[src/rtl/serial_link_pkg.sv]
// Shared types and constants for the CPU <-> Arduino bit-serial memory link.
// Frame layout: 2-bit cmd, 16-bit address, optional 16-bit write data.
package serial_link_pkg;

  localparam int WORD_W  = 16;
  localparam int CMD_W   = 2;
  localparam int FRAME_W = CMD_W + 2 * WORD_W;
  localparam int CNT_W   = 6;

  localparam logic [CMD_W-1:0] CMD_READ  = 2'b01;
  localparam logic [CMD_W-1:0] CMD_WRITE = 2'b10;

  // Running bit count at the last bit of each phase
  localparam logic [CNT_W-1:0] LAST_CMD   = 6'd1;
  localparam logic [CNT_W-1:0] LAST_ADDR  = 6'd17;
  localparam logic [CNT_W-1:0] LAST_WDATA = 6'd33;
  localparam logic [CNT_W-1:0] LAST_RECV  = 6'd33;

  typedef enum logic [2:0] {
    S_IDLE,
    S_CMD,
    S_ADDR,
    S_WDATA,
    S_RECV,
    S_DONE
  } state_e;

  typedef enum logic {
    OWN_FETCH,
    OWN_MEM
  } owner_e;

  typedef struct packed {
    owner_e owner;
    logic   we;
  } link_req_t;

  function automatic logic [FRAME_W-1:0] make_frame(
    input logic              we,
    input logic [WORD_W-1:0] addr,
    input logic [WORD_W-1:0] wdata
  );
    return {we ? CMD_WRITE : CMD_READ, addr, wdata};
  endfunction

endpackage

[src/rtl/link_shifter.sv]
// 34-bit PISO for outgoing frames, SIPO for read data, and a shared
// bit counter that runs across the outgoing and incoming phases.
module link_shifter
  import serial_link_pkg::*;
(
  input  logic               clk,
  input  logic               rst,
  input  logic               load_i,
  input  logic [FRAME_W-1:0] frame_i,
  input  logic               shift_i,
  input  logic               rx_i,
  input  logic               ser_in_i,
  output logic               msb_o,
  output logic [CNT_W-1:0]   cnt_o,
  output logic [WORD_W-1:0]  rx_next_o
);

  logic [FRAME_W-1:0] piso_q, piso_d;
  logic [WORD_W-2:0]  sipo_q, sipo_d;
  logic [CNT_W-1:0]   cnt_q, cnt_d;

  assign msb_o     = piso_q[FRAME_W-1];
  assign cnt_o     = cnt_q;
  assign rx_next_o = {sipo_q, ser_in_i};

  always_comb begin
    piso_d = piso_q;
    sipo_d = sipo_q;
    cnt_d  = cnt_q;
    if (load_i) begin
      piso_d = frame_i;
      cnt_d  = '0;
    end else if (shift_i) begin
      piso_d = {piso_q[FRAME_W-2:0], 1'b0};
      cnt_d  = cnt_q + 1'b1;
    end else if (rx_i) begin
      sipo_d = rx_next_o[WORD_W-2:0];
      cnt_d  = cnt_q + 1'b1;
    end
  end

  always_ff @(posedge clk) begin
    if (rst) begin
      piso_q <= '0;
      sipo_q <= '0;
      cnt_q  <= '0;
    end else begin
      piso_q <= piso_d;
      sipo_q <= sipo_d;
      cnt_q  <= cnt_d;
    end
  end

endmodule

[src/rtl/serial_mem_link.sv]
// Round-robin arbiter and sequencer for the single serial memory link;
// grants fetch or load/store, sends the frame, collects read data.
module serial_mem_link
  import serial_link_pkg::*;
#(
  parameter int TIMEOUT = 1023
) (
  input  logic              clk,
  input  logic              rst,
  input  logic              fetch_req,
  input  logic [WORD_W-1:0] fetch_addr,
  output logic              fetch_gnt,
  output logic              fetch_done,
  output logic [WORD_W-1:0] fetch_data,
  input  logic              mem_req,
  input  logic              mem_we,
  input  logic [WORD_W-1:0] mem_addr,
  input  logic [WORD_W-1:0] mem_wdata,
  output logic              mem_gnt,
  output logic              mem_done,
  output logic [WORD_W-1:0] mem_rdata,
  output logic              err,
  output logic              ser_out,
  output logic              ser_out_valid,
  input  logic              ard_receive_ready,
  input  logic              ser_in,
  input  logic              ard_data_ready,
  output logic              busy
);

  localparam int WAIT_W = $clog2(TIMEOUT + 1);
  localparam logic [WAIT_W-1:0] WAIT_LAST =
    WAIT_W'(TIMEOUT - 1);

  state_e            state_q, state_d;
  owner_e            last_q, last_d;
  link_req_t         req_q, req_d;
  logic              fgnt_q, fgnt_d;
  logic              mgnt_q, mgnt_d;
  logic              err_q, err_d;
  logic [WAIT_W-1:0] wait_q, wait_d;
  logic [WORD_W-1:0] fdata_q, fdata_d;
  logic [WORD_W-1:0] mdata_q, mdata_d;

  logic               load, xfer, rx_en, upd;
  logic               pick_mem, pick_fetch;
  logic [FRAME_W-1:0] frame;
  logic [WORD_W-1:0]  rd, rx_next;
  logic [CNT_W-1:0]   cnt;
  logic               msb;

  link_shifter u_shift (
    .clk       (clk),
    .rst       (rst),
    .load_i    (load),
    .frame_i   (frame),
    .shift_i   (xfer),
    .rx_i      (rx_en),
    .ser_in_i  (ser_in),
    .msb_o     (msb),
    .cnt_o     (cnt),
    .rx_next_o (rx_next)
  );

  assign ser_out_valid = (state_q == S_CMD) ||
                         (state_q == S_ADDR) ||
                         (state_q == S_WDATA);
  assign ser_out = ser_out_valid & msb;
  assign xfer    = ser_out_valid & ard_receive_ready;
  assign busy    = (state_q != S_IDLE);

  assign fetch_gnt  = fgnt_q;
  assign mem_gnt    = mgnt_q;
  assign fetch_done = (state_q == S_DONE) &&
                      (req_q.owner == OWN_FETCH);
  assign mem_done   = (state_q == S_DONE) &&
                      (req_q.owner == OWN_MEM);
  assign err        = err_q && (state_q == S_DONE);
  assign fetch_data = fdata_q;
  assign mem_rdata  = mdata_q;

  // Mutually exclusive: on a tie the non-last requester wins
  assign pick_mem   = mem_req &
                      (~fetch_req | (last_q == OWN_FETCH));
  assign pick_fetch = fetch_req &
                      (~mem_req | (last_q == OWN_MEM));

  always_comb begin
    state_d = state_q;
    last_d  = last_q;
    req_d   = req_q;
    fgnt_d  = 1'b0;
    mgnt_d  = 1'b0;
    err_d   = err_q;
    wait_d  = wait_q;
    fdata_d = fdata_q;
    mdata_d = mdata_q;
    load    = 1'b0;
    rx_en   = 1'b0;
    upd     = 1'b0;
    rd      = '0;
    frame   = '0;
    unique case (state_q)
      S_IDLE: begin
        err_d = 1'b0;
        unique case (1'b1)
          pick_mem: begin
            frame   = make_frame(mem_we, mem_addr,
                                 mem_wdata);
            req_d   = '{owner: OWN_MEM, we: mem_we};
            last_d  = OWN_MEM;
            mgnt_d  = 1'b1;
            load    = 1'b1;
            state_d = S_CMD;
          end
          pick_fetch: begin
            frame   = make_frame(1'b0, fetch_addr, '0);
            req_d   = '{owner: OWN_FETCH, we: 1'b0};
            last_d  = OWN_FETCH;
            fgnt_d  = 1'b1;
            load    = 1'b1;
            state_d = S_CMD;
          end
          default: ;
        endcase
      end
      S_CMD: begin
        if (xfer && cnt == LAST_CMD) state_d = S_ADDR;
      end
      S_ADDR: begin
        if (xfer && cnt == LAST_ADDR) begin
          state_d = req_q.we ? S_WDATA : S_RECV;
          wait_d  = '0;
        end
      end
      S_WDATA: begin
        if (xfer && cnt == LAST_WDATA) state_d = S_DONE;
      end
      S_RECV: begin
        if (ard_data_ready) begin
          rx_en  = 1'b1;
          wait_d = '0;
          if (cnt == LAST_RECV) begin
            state_d = S_DONE;
            rd      = rx_next;
            upd     = 1'b1;
          end
        end else if (wait_q == WAIT_LAST) begin
          state_d = S_DONE;
          err_d   = 1'b1;
          upd     = 1'b1;
        end else begin
          wait_d = wait_q + 1'b1;
        end
      end
      S_DONE: state_d = S_IDLE;
      default: state_d = S_IDLE;
    endcase
    if (upd) begin
      if (req_q.owner == OWN_MEM) mdata_d = rd;
      else                        fdata_d = rd;
    end
  end

  always_ff @(posedge clk) begin
    if (rst) begin
      state_q <= S_IDLE;
      last_q  <= OWN_FETCH;
      req_q   <= '{owner: OWN_FETCH, we: 1'b0};
      fgnt_q  <= 1'b0;
      mgnt_q  <= 1'b0;
      err_q   <= 1'b0;
      wait_q  <= '0;
      fdata_q <= '0;
      mdata_q <= '0;
    end else begin
      state_q <= state_d;
      last_q  <= last_d;
      req_q   <= req_d;
      fgnt_q  <= fgnt_d;
      mgnt_q  <= mgnt_d;
      err_q   <= err_d;
      wait_q  <= wait_d;
      fdata_q <= fdata_d;
      mdata_q <= mdata_d;
    end
  end

endmodule

[config.mk]
export PLATFORM = ihp-sg13g2
export DESIGN_NAME = serial_mem_link
export DESIGN_NICKNAME = d
export VERILOG_FILES = /design/src/rtl/serial_link_pkg.sv /design/src/rtl/link_shifter.sv /design/src/rtl/serial_mem_link.sv
export SDC_FILE = /design/constraint.sdc
export NUM_CORES = 1
export LEC_CHECK = 0
export BUFFER_PORTS_ARGS = -buffer_cell sg13g2_buf_2
export CAP_MARGIN = 15
export CORE_ASPECT_RATIO = 0.5
export CORE_MARGIN = 20
export CORE_UTILIZATION = 40
export DETAILED_ROUTE_END_ITERATION = 8
export HOLD_SLACK_MARGIN = 0.1
export PLACE_DENSITY = 0.62
export SYNTH_ARGS = -nofsm -noshare
export SYNTH_HDL_FRONTEND = slang
export SYNTH_SLANG_ARGS = --single-unit
export TNS_END_PERCENT = 50
[constraint.sdc]
create_clock -name clk -period 3.5 [get_ports clk]
set_clock_uncertainty 0.1 [all_clocks]
set_input_delay 0.7 -clock clk [delete_from_list [all_inputs] [get_ports clk]]
set_output_delay 0.7 -clock clk [all_outputs]
set_load 0.1 [all_outputs]
==> summary.txt, run 1 <==
Critical path
  – Most common cell on crit path: nor2b_1
  – Reg2reg end: u_shift.piso_q[17]$_SDFFE_PP0P_
  – Max Fanout on Critical Path: 7
  – Crit path launch type: flop
  – CP delay by family, top: simple AND/OR/NAND/NOR gates
  – CP endpoint kind: output pin
  – Reg-to-reg slack, setup: 1.63 ns
  – Worst r2r src: state_q[0]$_SDFFE_PP0P_
  – Worst path slowest cell: buf_2
  – CP Buf/Inv Count: 2
  – Critical path data arrival time: 1.38 ns
  – Crit-path cells: buf_1 -> nor2b_1 -> and2_1 -> nor2b_1 -> buf_2
  – WP data required: 2.70 ns
  – FF-to-FF path depth: 9
  – Crit-path max cell delay: between 0.2 and 0.25 ns
  – Critical path type: reg2out

Pwr
  – Maximum vdd drop: 3.08 mV
  – Int Pwr: 2860 uW
  – Sw Pwr: 977 uW
  – Seq pwr share: between 50 and 60%
  – Total power: 3840 uW
  – Power share of the combinational group: 21.6%
  – Switching Share: 25.5%
  – PwrDens: between 300 and 400 nW/um^2
  – Clk pwr share: 27.2%
  – Leak: 0.759 uW

STA
  – Slew HR: about 85%
  – Setup TNS: 0 ns
  – Hold Vio Cnt, Final: 0
  – Fin crit share: around 62%
  – Final Max Tran Viols: 0
  – Least-Margin Pin Slew: about 0.37 ns
  – RSZ-0062 raised after global routing: no
  – Fin crit period: 2.18 ns
  – Setup Viol. Count Final: 0
  – Max-fanout violation count: 1
  – F_max: 458 MHz

Run status
  – Status: complete, but fails checks
  – Failing checks: max-fanout violations

Min path
  – Worst Hold Class: reg2reg
  – Min-delay src: err_q$_SDFFE_PP0P_
  – Hold path endpoint: err_q$_SDFFE_PP0P_
  – Hold path cells: 2

Cells and area
  – Fillers: 1349
  – Commonest non-fill, non-tap cells in the layout: dfrbpq_1 (105), tiehi (105), buf_2 (95)
  – Area delta synth->final: 22.7%
  – N_diodes: 0
  – Layout cell share with drive strength beyond 1: 15.5%
  – Final #Nets: 849

Global routing
  – Grt total ovfl: 0
  – Vias in the first global route: 4715
  – First-pass GRT wire length: 29.5 mm
  – Pin count of the biggest net entering global routing: 17
  – Initial antenna violation count: 0
  – Total GRT Usage: 6.41%

Detailed routing
  – 1st-iter DRT viols: between 200 and 250
  – DRC: 0
  – Antenna Nets Post-Route: 0
  – Vias: 4402
  – Post-DR vias/cell: 5.52
  – 1st-pass router iterations: 4
  – Drt total wl: about 18 mm
  – WL per Instance: about 23 um

Synthesis
  – Mean Syn Cell Area: 16.9 um^2
  – Yosys top cell by area: dfrbpq_1
  – Warnings from Yosys: 1
  – Yosys top cell area share: between 50 and 60%
  – Post-synth cell types: 33
  – Most used DFF post-synth: dfrbpq_1
  – Cells after Synth: about 570
  – #FFs+latches synth: 105
  – Synth top area cells: dfrbpq_1 (53%), a21oi_1 (7.6%), nand2_1 (5.9%), nor2_1 (3.7%), a22oi_1 (3.5%)
  – Sequential fraction of the synthesis area: 53.4%
  – Mapped Area: approximately 9600 um^2

Die
  – Tap Cells: 0
  – Die Y-Extent: 150 um
  – Initial Util: 41.6%
  – Std cell rows: 28
  – Io pins: between 90 and 100
  – Core area: 23200 um^2
  – Die Width: 259 um
  – Die Area: 38800 um^2

Placement
  – Port Buf Inserts: 95
  – GP Congestion: 0.519
  – Final HPWL DP: 14.1 mm

CTS
  – Post-CTS Setup Repair Bufs: 0
  – CTS tree: built
  – Max clock buf depth: 2
  – Max H-tree Level: 4
  – CTS root buffer: buf_8
  – Worst-Skew Late Latency: 0.30 ns
  – Post-cts resize count: 0
  – # clock sinks: 105
  – CTS buffer count: 17
  – Post-CTS Hold Fix Bufs: 0
  – CTS clk-pin slew, worst paths: 0.03 ns

Job
  – Max-cap violations: 0
per-layer routing:
| metal | GRT usage, % | routed length (um) | vias to the layer above |
|---|---|---|---|
| Metal1 | - | - | 2419 |
| Metal2 | 16.4 | 10200 | 1926 |
| Metal3 | 10.0 | 7750 | 57 |
| Metal4 | 0.0698 | 327 | 0 |
| Metal5 | 0 | 0 | - |
power groups by stage:
stage / combinational (uW) / clock (uW) / sequential [uW]
floorplan: 696 / 0 / 1970
global placement: 816 / 0 / 1980
detailed placement: 822 / 0 / 1980
CTS: 828 / 1070 / 1970
global route: 940 / 1110 / 1980
finish: 828 / 1040 / 1970
state kept, by name, summed over array words and instances, names as in the netlist:
signal / flops
state_q: 3
u_shift.cnt_o: 6
req_q: 2
mem_rdata: 16
wait_q: 10
u_shift.piso_q: 34
fetch_data: 16
err_q: 1
mem_gnt: 1
fetch_gnt: 1
u_shift.sipo_q: 15
cells by family after synthesis:
| logic type | count (synthesis) | synth area share (%) |
|---|---|---|
| AO/OA/AOI/OAI | 153 | 16.1 |
| multiplexers | 2 | 0.377 |
| flip-flops | 105 | 53.4 |
| XOR/XNOR | 6 | 0.905 |
| AND/OR/NAND/NOR | 245 | 22.3 |
| buffers and inverters | 59 | 6.86 |
| other | 1 | 0.0754 |
per-stage QoR:
step / hold WS [ns] / cell area, um^2 / worst slack [ns] / util, % / std cells
2_1_floorplan: 0.163 / 10400 / 1.24 / - / 675
3_3_place_gp: 0.181 / 11000 / 1.40 / 47.6 / 774
3_5_place_dp: 0.185 / 11000 / 1.38 / 47.6 / 774
4_1_cts: 0.193 / 11800 / 1.31 / 51.0 / 798
5_1_grt: 0.207 / 11800 / 1.23 / 51.0 / 798
6_report: 0.189 / 11800 / 1.32 / 51.0 / 798
worst min-delay path: cells and delay by family (launching register included):
family,cells,cell delay (ns)
DFF,1,0.18
AOI/OAI and AO/OA,1,0.05
and+or+nand+nor,1,0.03
Yosys cell counts, types with 4 or more instances:
| library cell | count |
|---|---|
| nand2b_1 | 11 |
| buf_1 | 16 |
| buf_2 | 13 |
| nand3_1 | 19 |
| nand3b_1 | 14 |
| buf_4 | 15 |
| inv_1 | 8 |
| and2_1 | 10 |
| a21oi_1 | 81 |
| nand2_1 | 78 |
| or2_1 | 4 |
| a22oi_1 | 31 |
| o21ai_1 | 22 |
| nor2_1 | 49 |
| a221oi_1 | 17 |
| nor2b_1 | 10 |
| buf_8 | 7 |
| nor3_1 | 29 |
| and3_1 | 6 |
| dfrbpq_1 | 105 |
worst max-delay path by stage:
stage / startpoint / end / slack [ns] / cells after the start
floorplan: state_q[0]$_SDFFE_PP0P_ / ser_out / 1.24 / 4
finish: state_q[0]$_SDFFE_PP0P_ / fetch_done / 1.32 / 5
global route: state_q[0]$_SDFFE_PP0P_ / fetch_done / 1.23 / 5
CTS: state_q[0]$_SDFFE_PP0P_ / fetch_done / 1.31 / 5
global placement: ard_data_ready / fetch_data[0]$_SDFFE_PP0P_ / 1.40 / 8
detailed placement: ard_data_ready / fetch_data[2]$_SDFFE_PP0P_ / 1.38 / 8
area by class of cell:
cell class / count / area, um^2 / area share, %
timing repair buffer: 150 / 1260 / 10.7
multi-input combinational: 406 / 3820 / 32.3
inverter: 8 / 43.5 / 0.369
tie: 105 / 762 / 6.45
sequential: 105 / 5140 / 43.5
clock inverter: 7 / 38.1 / 0.323
clock buffer: 17 / 749 / 6.34
(Power assumes the default switching activity.)
==> run 2: changes to the inputs <==
==> constraint.sdc (replaced) <==
create_clock -name clk -period 2.14 [get_ports clk]
set_clock_uncertainty 0.1 [all_clocks]
set_input_delay 0.428 -clock clk [delete_from_list [all_inputs] [get_ports clk]]
set_output_delay 0.428 -clock clk [all_outputs]
set_load 0.1 [all_outputs]
==> summary.txt, run 2 (same netlist as run 1, synthesis figures left out) <==
CTS
  – Max H-tree Level: 4 (unchanged)
  – CTS root buffer: buf_8 (unchanged)
  – Worst-Skew Late Latency: 0.29 ns (was 0.30 ns)
  – Post-CTS Setup Repair Bufs: 0 (unchanged)
  – # clock sinks: 105 (unchanged)
  – Post-cts resize count: 0 (unchanged)
  – CTS tree: built (unchanged)
  – CTS clk-pin slew, worst paths: 0.03 ns (about the same)
  – CTS buffer count: 17 (unchanged)
  – Max clock buf depth: 2 (unchanged)
  – Post-CTS Hold Fix Bufs: 0 (unchanged)

Detailed routing
  – Metal3 wire length: 7.94 mm (was 7.75 mm)
  – Post-DR vias/cell: 5.52 (about the same)
  – 1st-pass router iterations: 4 (unchanged)
  – 1st-iter DRT viols: 176 (was 229)
  – Metal4 wire length: 140 um (was 327 um)
  – Vias: 4432 (was 4402)
  – Metal2 wire length: 10.7 mm (was 10.2 mm)
  – WL per Instance: 23.3 um (was 22.9 um)
  – Drt total wl: 18.7 mm (was 18.3 mm)
  – Antenna Nets Post-Route: 0 (unchanged)
  – DRC: 0 (unchanged)

STA
  – F_max: 558 MHz
  – Hold Vio Cnt, Final: 0 (unchanged)
  – Fin crit period: 1.79 ns
  – Max-fanout violation count: 1 (unchanged)
  – Final Max Tran Viols: 0 (unchanged)
  – Setup Viol. Count Final: 0 (unchanged)
  – Hold WS: 0.190 ns (was 0.189 ns)
  – Least-Margin Pin Slew: 0.294 ns (was 0.369 ns)
  – Slew HR: 88.3% (was 85.3%)
  – Setup TNS: 0 ns (unchanged)
  – RSZ-0062 raised after global routing: no (unchanged)
  – Fin crit share: 83.8%

Die
  – Die Area: 38800 um^2 (unchanged)
  – Die Width: 259 um (unchanged)
  – Tap Cells: 0 (unchanged)
  – Die Y-Extent: 150 um (unchanged)
  – Core area: 23200 um^2 (unchanged)
  – Io pins: 96 (unchanged)
  – Initial Util: 41.6% (unchanged)
  – Std cell rows: 28 (unchanged)

Global routing
  – Grt total ovfl: 0 (unchanged)
  – Initial antenna violation count: 0 (unchanged)
  – Vias in the first global route: 4571 (was 4715)
  – First-pass GRT wire length: 29.5 mm (about the same)
  – Pin count of the biggest net entering global routing: 17 (unchanged)
  – Total GRT Usage: 6.44% (was 6.41%)

Pwr
  – Leak: 0.759 uW (about the same)
  – Maximum vdd drop: 3.60 mV (was 3.08 mV)
  – PwrDens: 531 nW/um^2 (was 325 nW/um^2)

Cells and area
  – Commonest non-fill, non-tap cells in the layout: dfrbpq_1 (105), tiehi (105), buf_2 (97) (was dfrbpq_1 (105), tiehi (105), buf_2 (95))
  – Fillers: 1356 (was 1349)
  – Final std cells w/o fill: 803 (was 798)
  – Layout cell share with drive strength beyond 1: 15.8% (was 15.5%)
  – Final #Nets: 854 (was 849)
  – Layout Utilization: 51.2% (was 51.0%)
  – Max FFs per register: 34 (unchanged)
  – N_diodes: 0 (unchanged)
  – Biggest register: u_shift.piso_q (unchanged)
  – Area delta synth->final: 23.2% (was 22.7%)

Run status
  – Status: complete, but fails checks (unchanged)
  – Failing checks: max-fanout violations (unchanged)

Placement
  – Post-Place Cells: 779 (was 774)
  – GP Congestion: 0.517 (was 0.519)
  – Final HPWL DP: 14.7 mm (was 14.1 mm)
  – Port Buf Inserts: 95 (unchanged)

Job
  – Max-cap violations: 0 (unchanged)

Critical path
  – Max Fanout on Critical Path: 7 (unchanged)
  – WP data required: 1.61 ns (was 2.70 ns)
  – CP endpoint kind: output pin (unchanged)
  – Crit path launch type: flop (unchanged)
  – Critical path type: reg2out (unchanged)
  – Critical path data arrival time: 1.26 ns (was 1.38 ns)

Min path
  – Worst Hold Class: reg2reg (unchanged)
## run 2: final cells by class
class                           instances  area (um^2)  share of cell area, %
Sequential cell                       105         5140                   43.4
Multi-Input combinational cell        406         3820                   32.2
Timing Repair Buffer                  155         1310                   11.0
Tie cell                              105          762                   6.42
Clock buffer                           17          749                   6.32
Inverter                                8         43.5                  0.367
Clock inverter                          7         38.1                  0.321
## run 2: power by group
part	total [uW]	internal (uW)	switching (uW)
combinational	1380	478	897
sequential	3220	3090	126
clock	1710	1130	577
## run 2: per-stage QoR
stage / instance area [um^2] / power, uW / setup WS [ns]
6_report: 11900 / 6300 / 0.347
2_1_floorplan: 10400 / 4350 / 0.155
3_3_place_gp: 11100 / 4600 / 0.392
3_5_place_dp: 11100 / 4620 / 0.357
5_1_grt: 11900 / 6600 / 0.254
4_1_cts: 11900 / 6350 / 0.335
## run 2: worst max-delay path, cell delays in order (launching register included)
cell      delay (ns)
dfrbpq_1        0.22
buf_1           0.17
nor2_2          0.11
nor2_1          0.13
and2_1          0.12
buf_2           0.21
## run 2: path summary, 6_finish.rpt
path                                                start  cells after the start  slack, ns                              end
worst min register to register  mem_rdata[7]$_SDFFE_PP0P_                      2       0.19        mem_rdata[7]$_SDFFE_PP0P_
worst max-delay path              state_q[0]$_SDFFE_PP0P_                      5       0.35                          ser_out
worst min-delay path            mem_rdata[7]$_SDFFE_PP0P_                      2       0.19        mem_rdata[7]$_SDFFE_PP0P_
worst max register to register    state_q[1]$_SDFFE_PP0P_                      9       0.49  u_shift.piso_q[12]$_SDFFE_PP0P_
## run 2: metal layers
metal	track usage (%)	share of wire, %
Metal2	16.7	57
Metal4	0	0.75
Metal3	9.95	42
Metal5	0	0
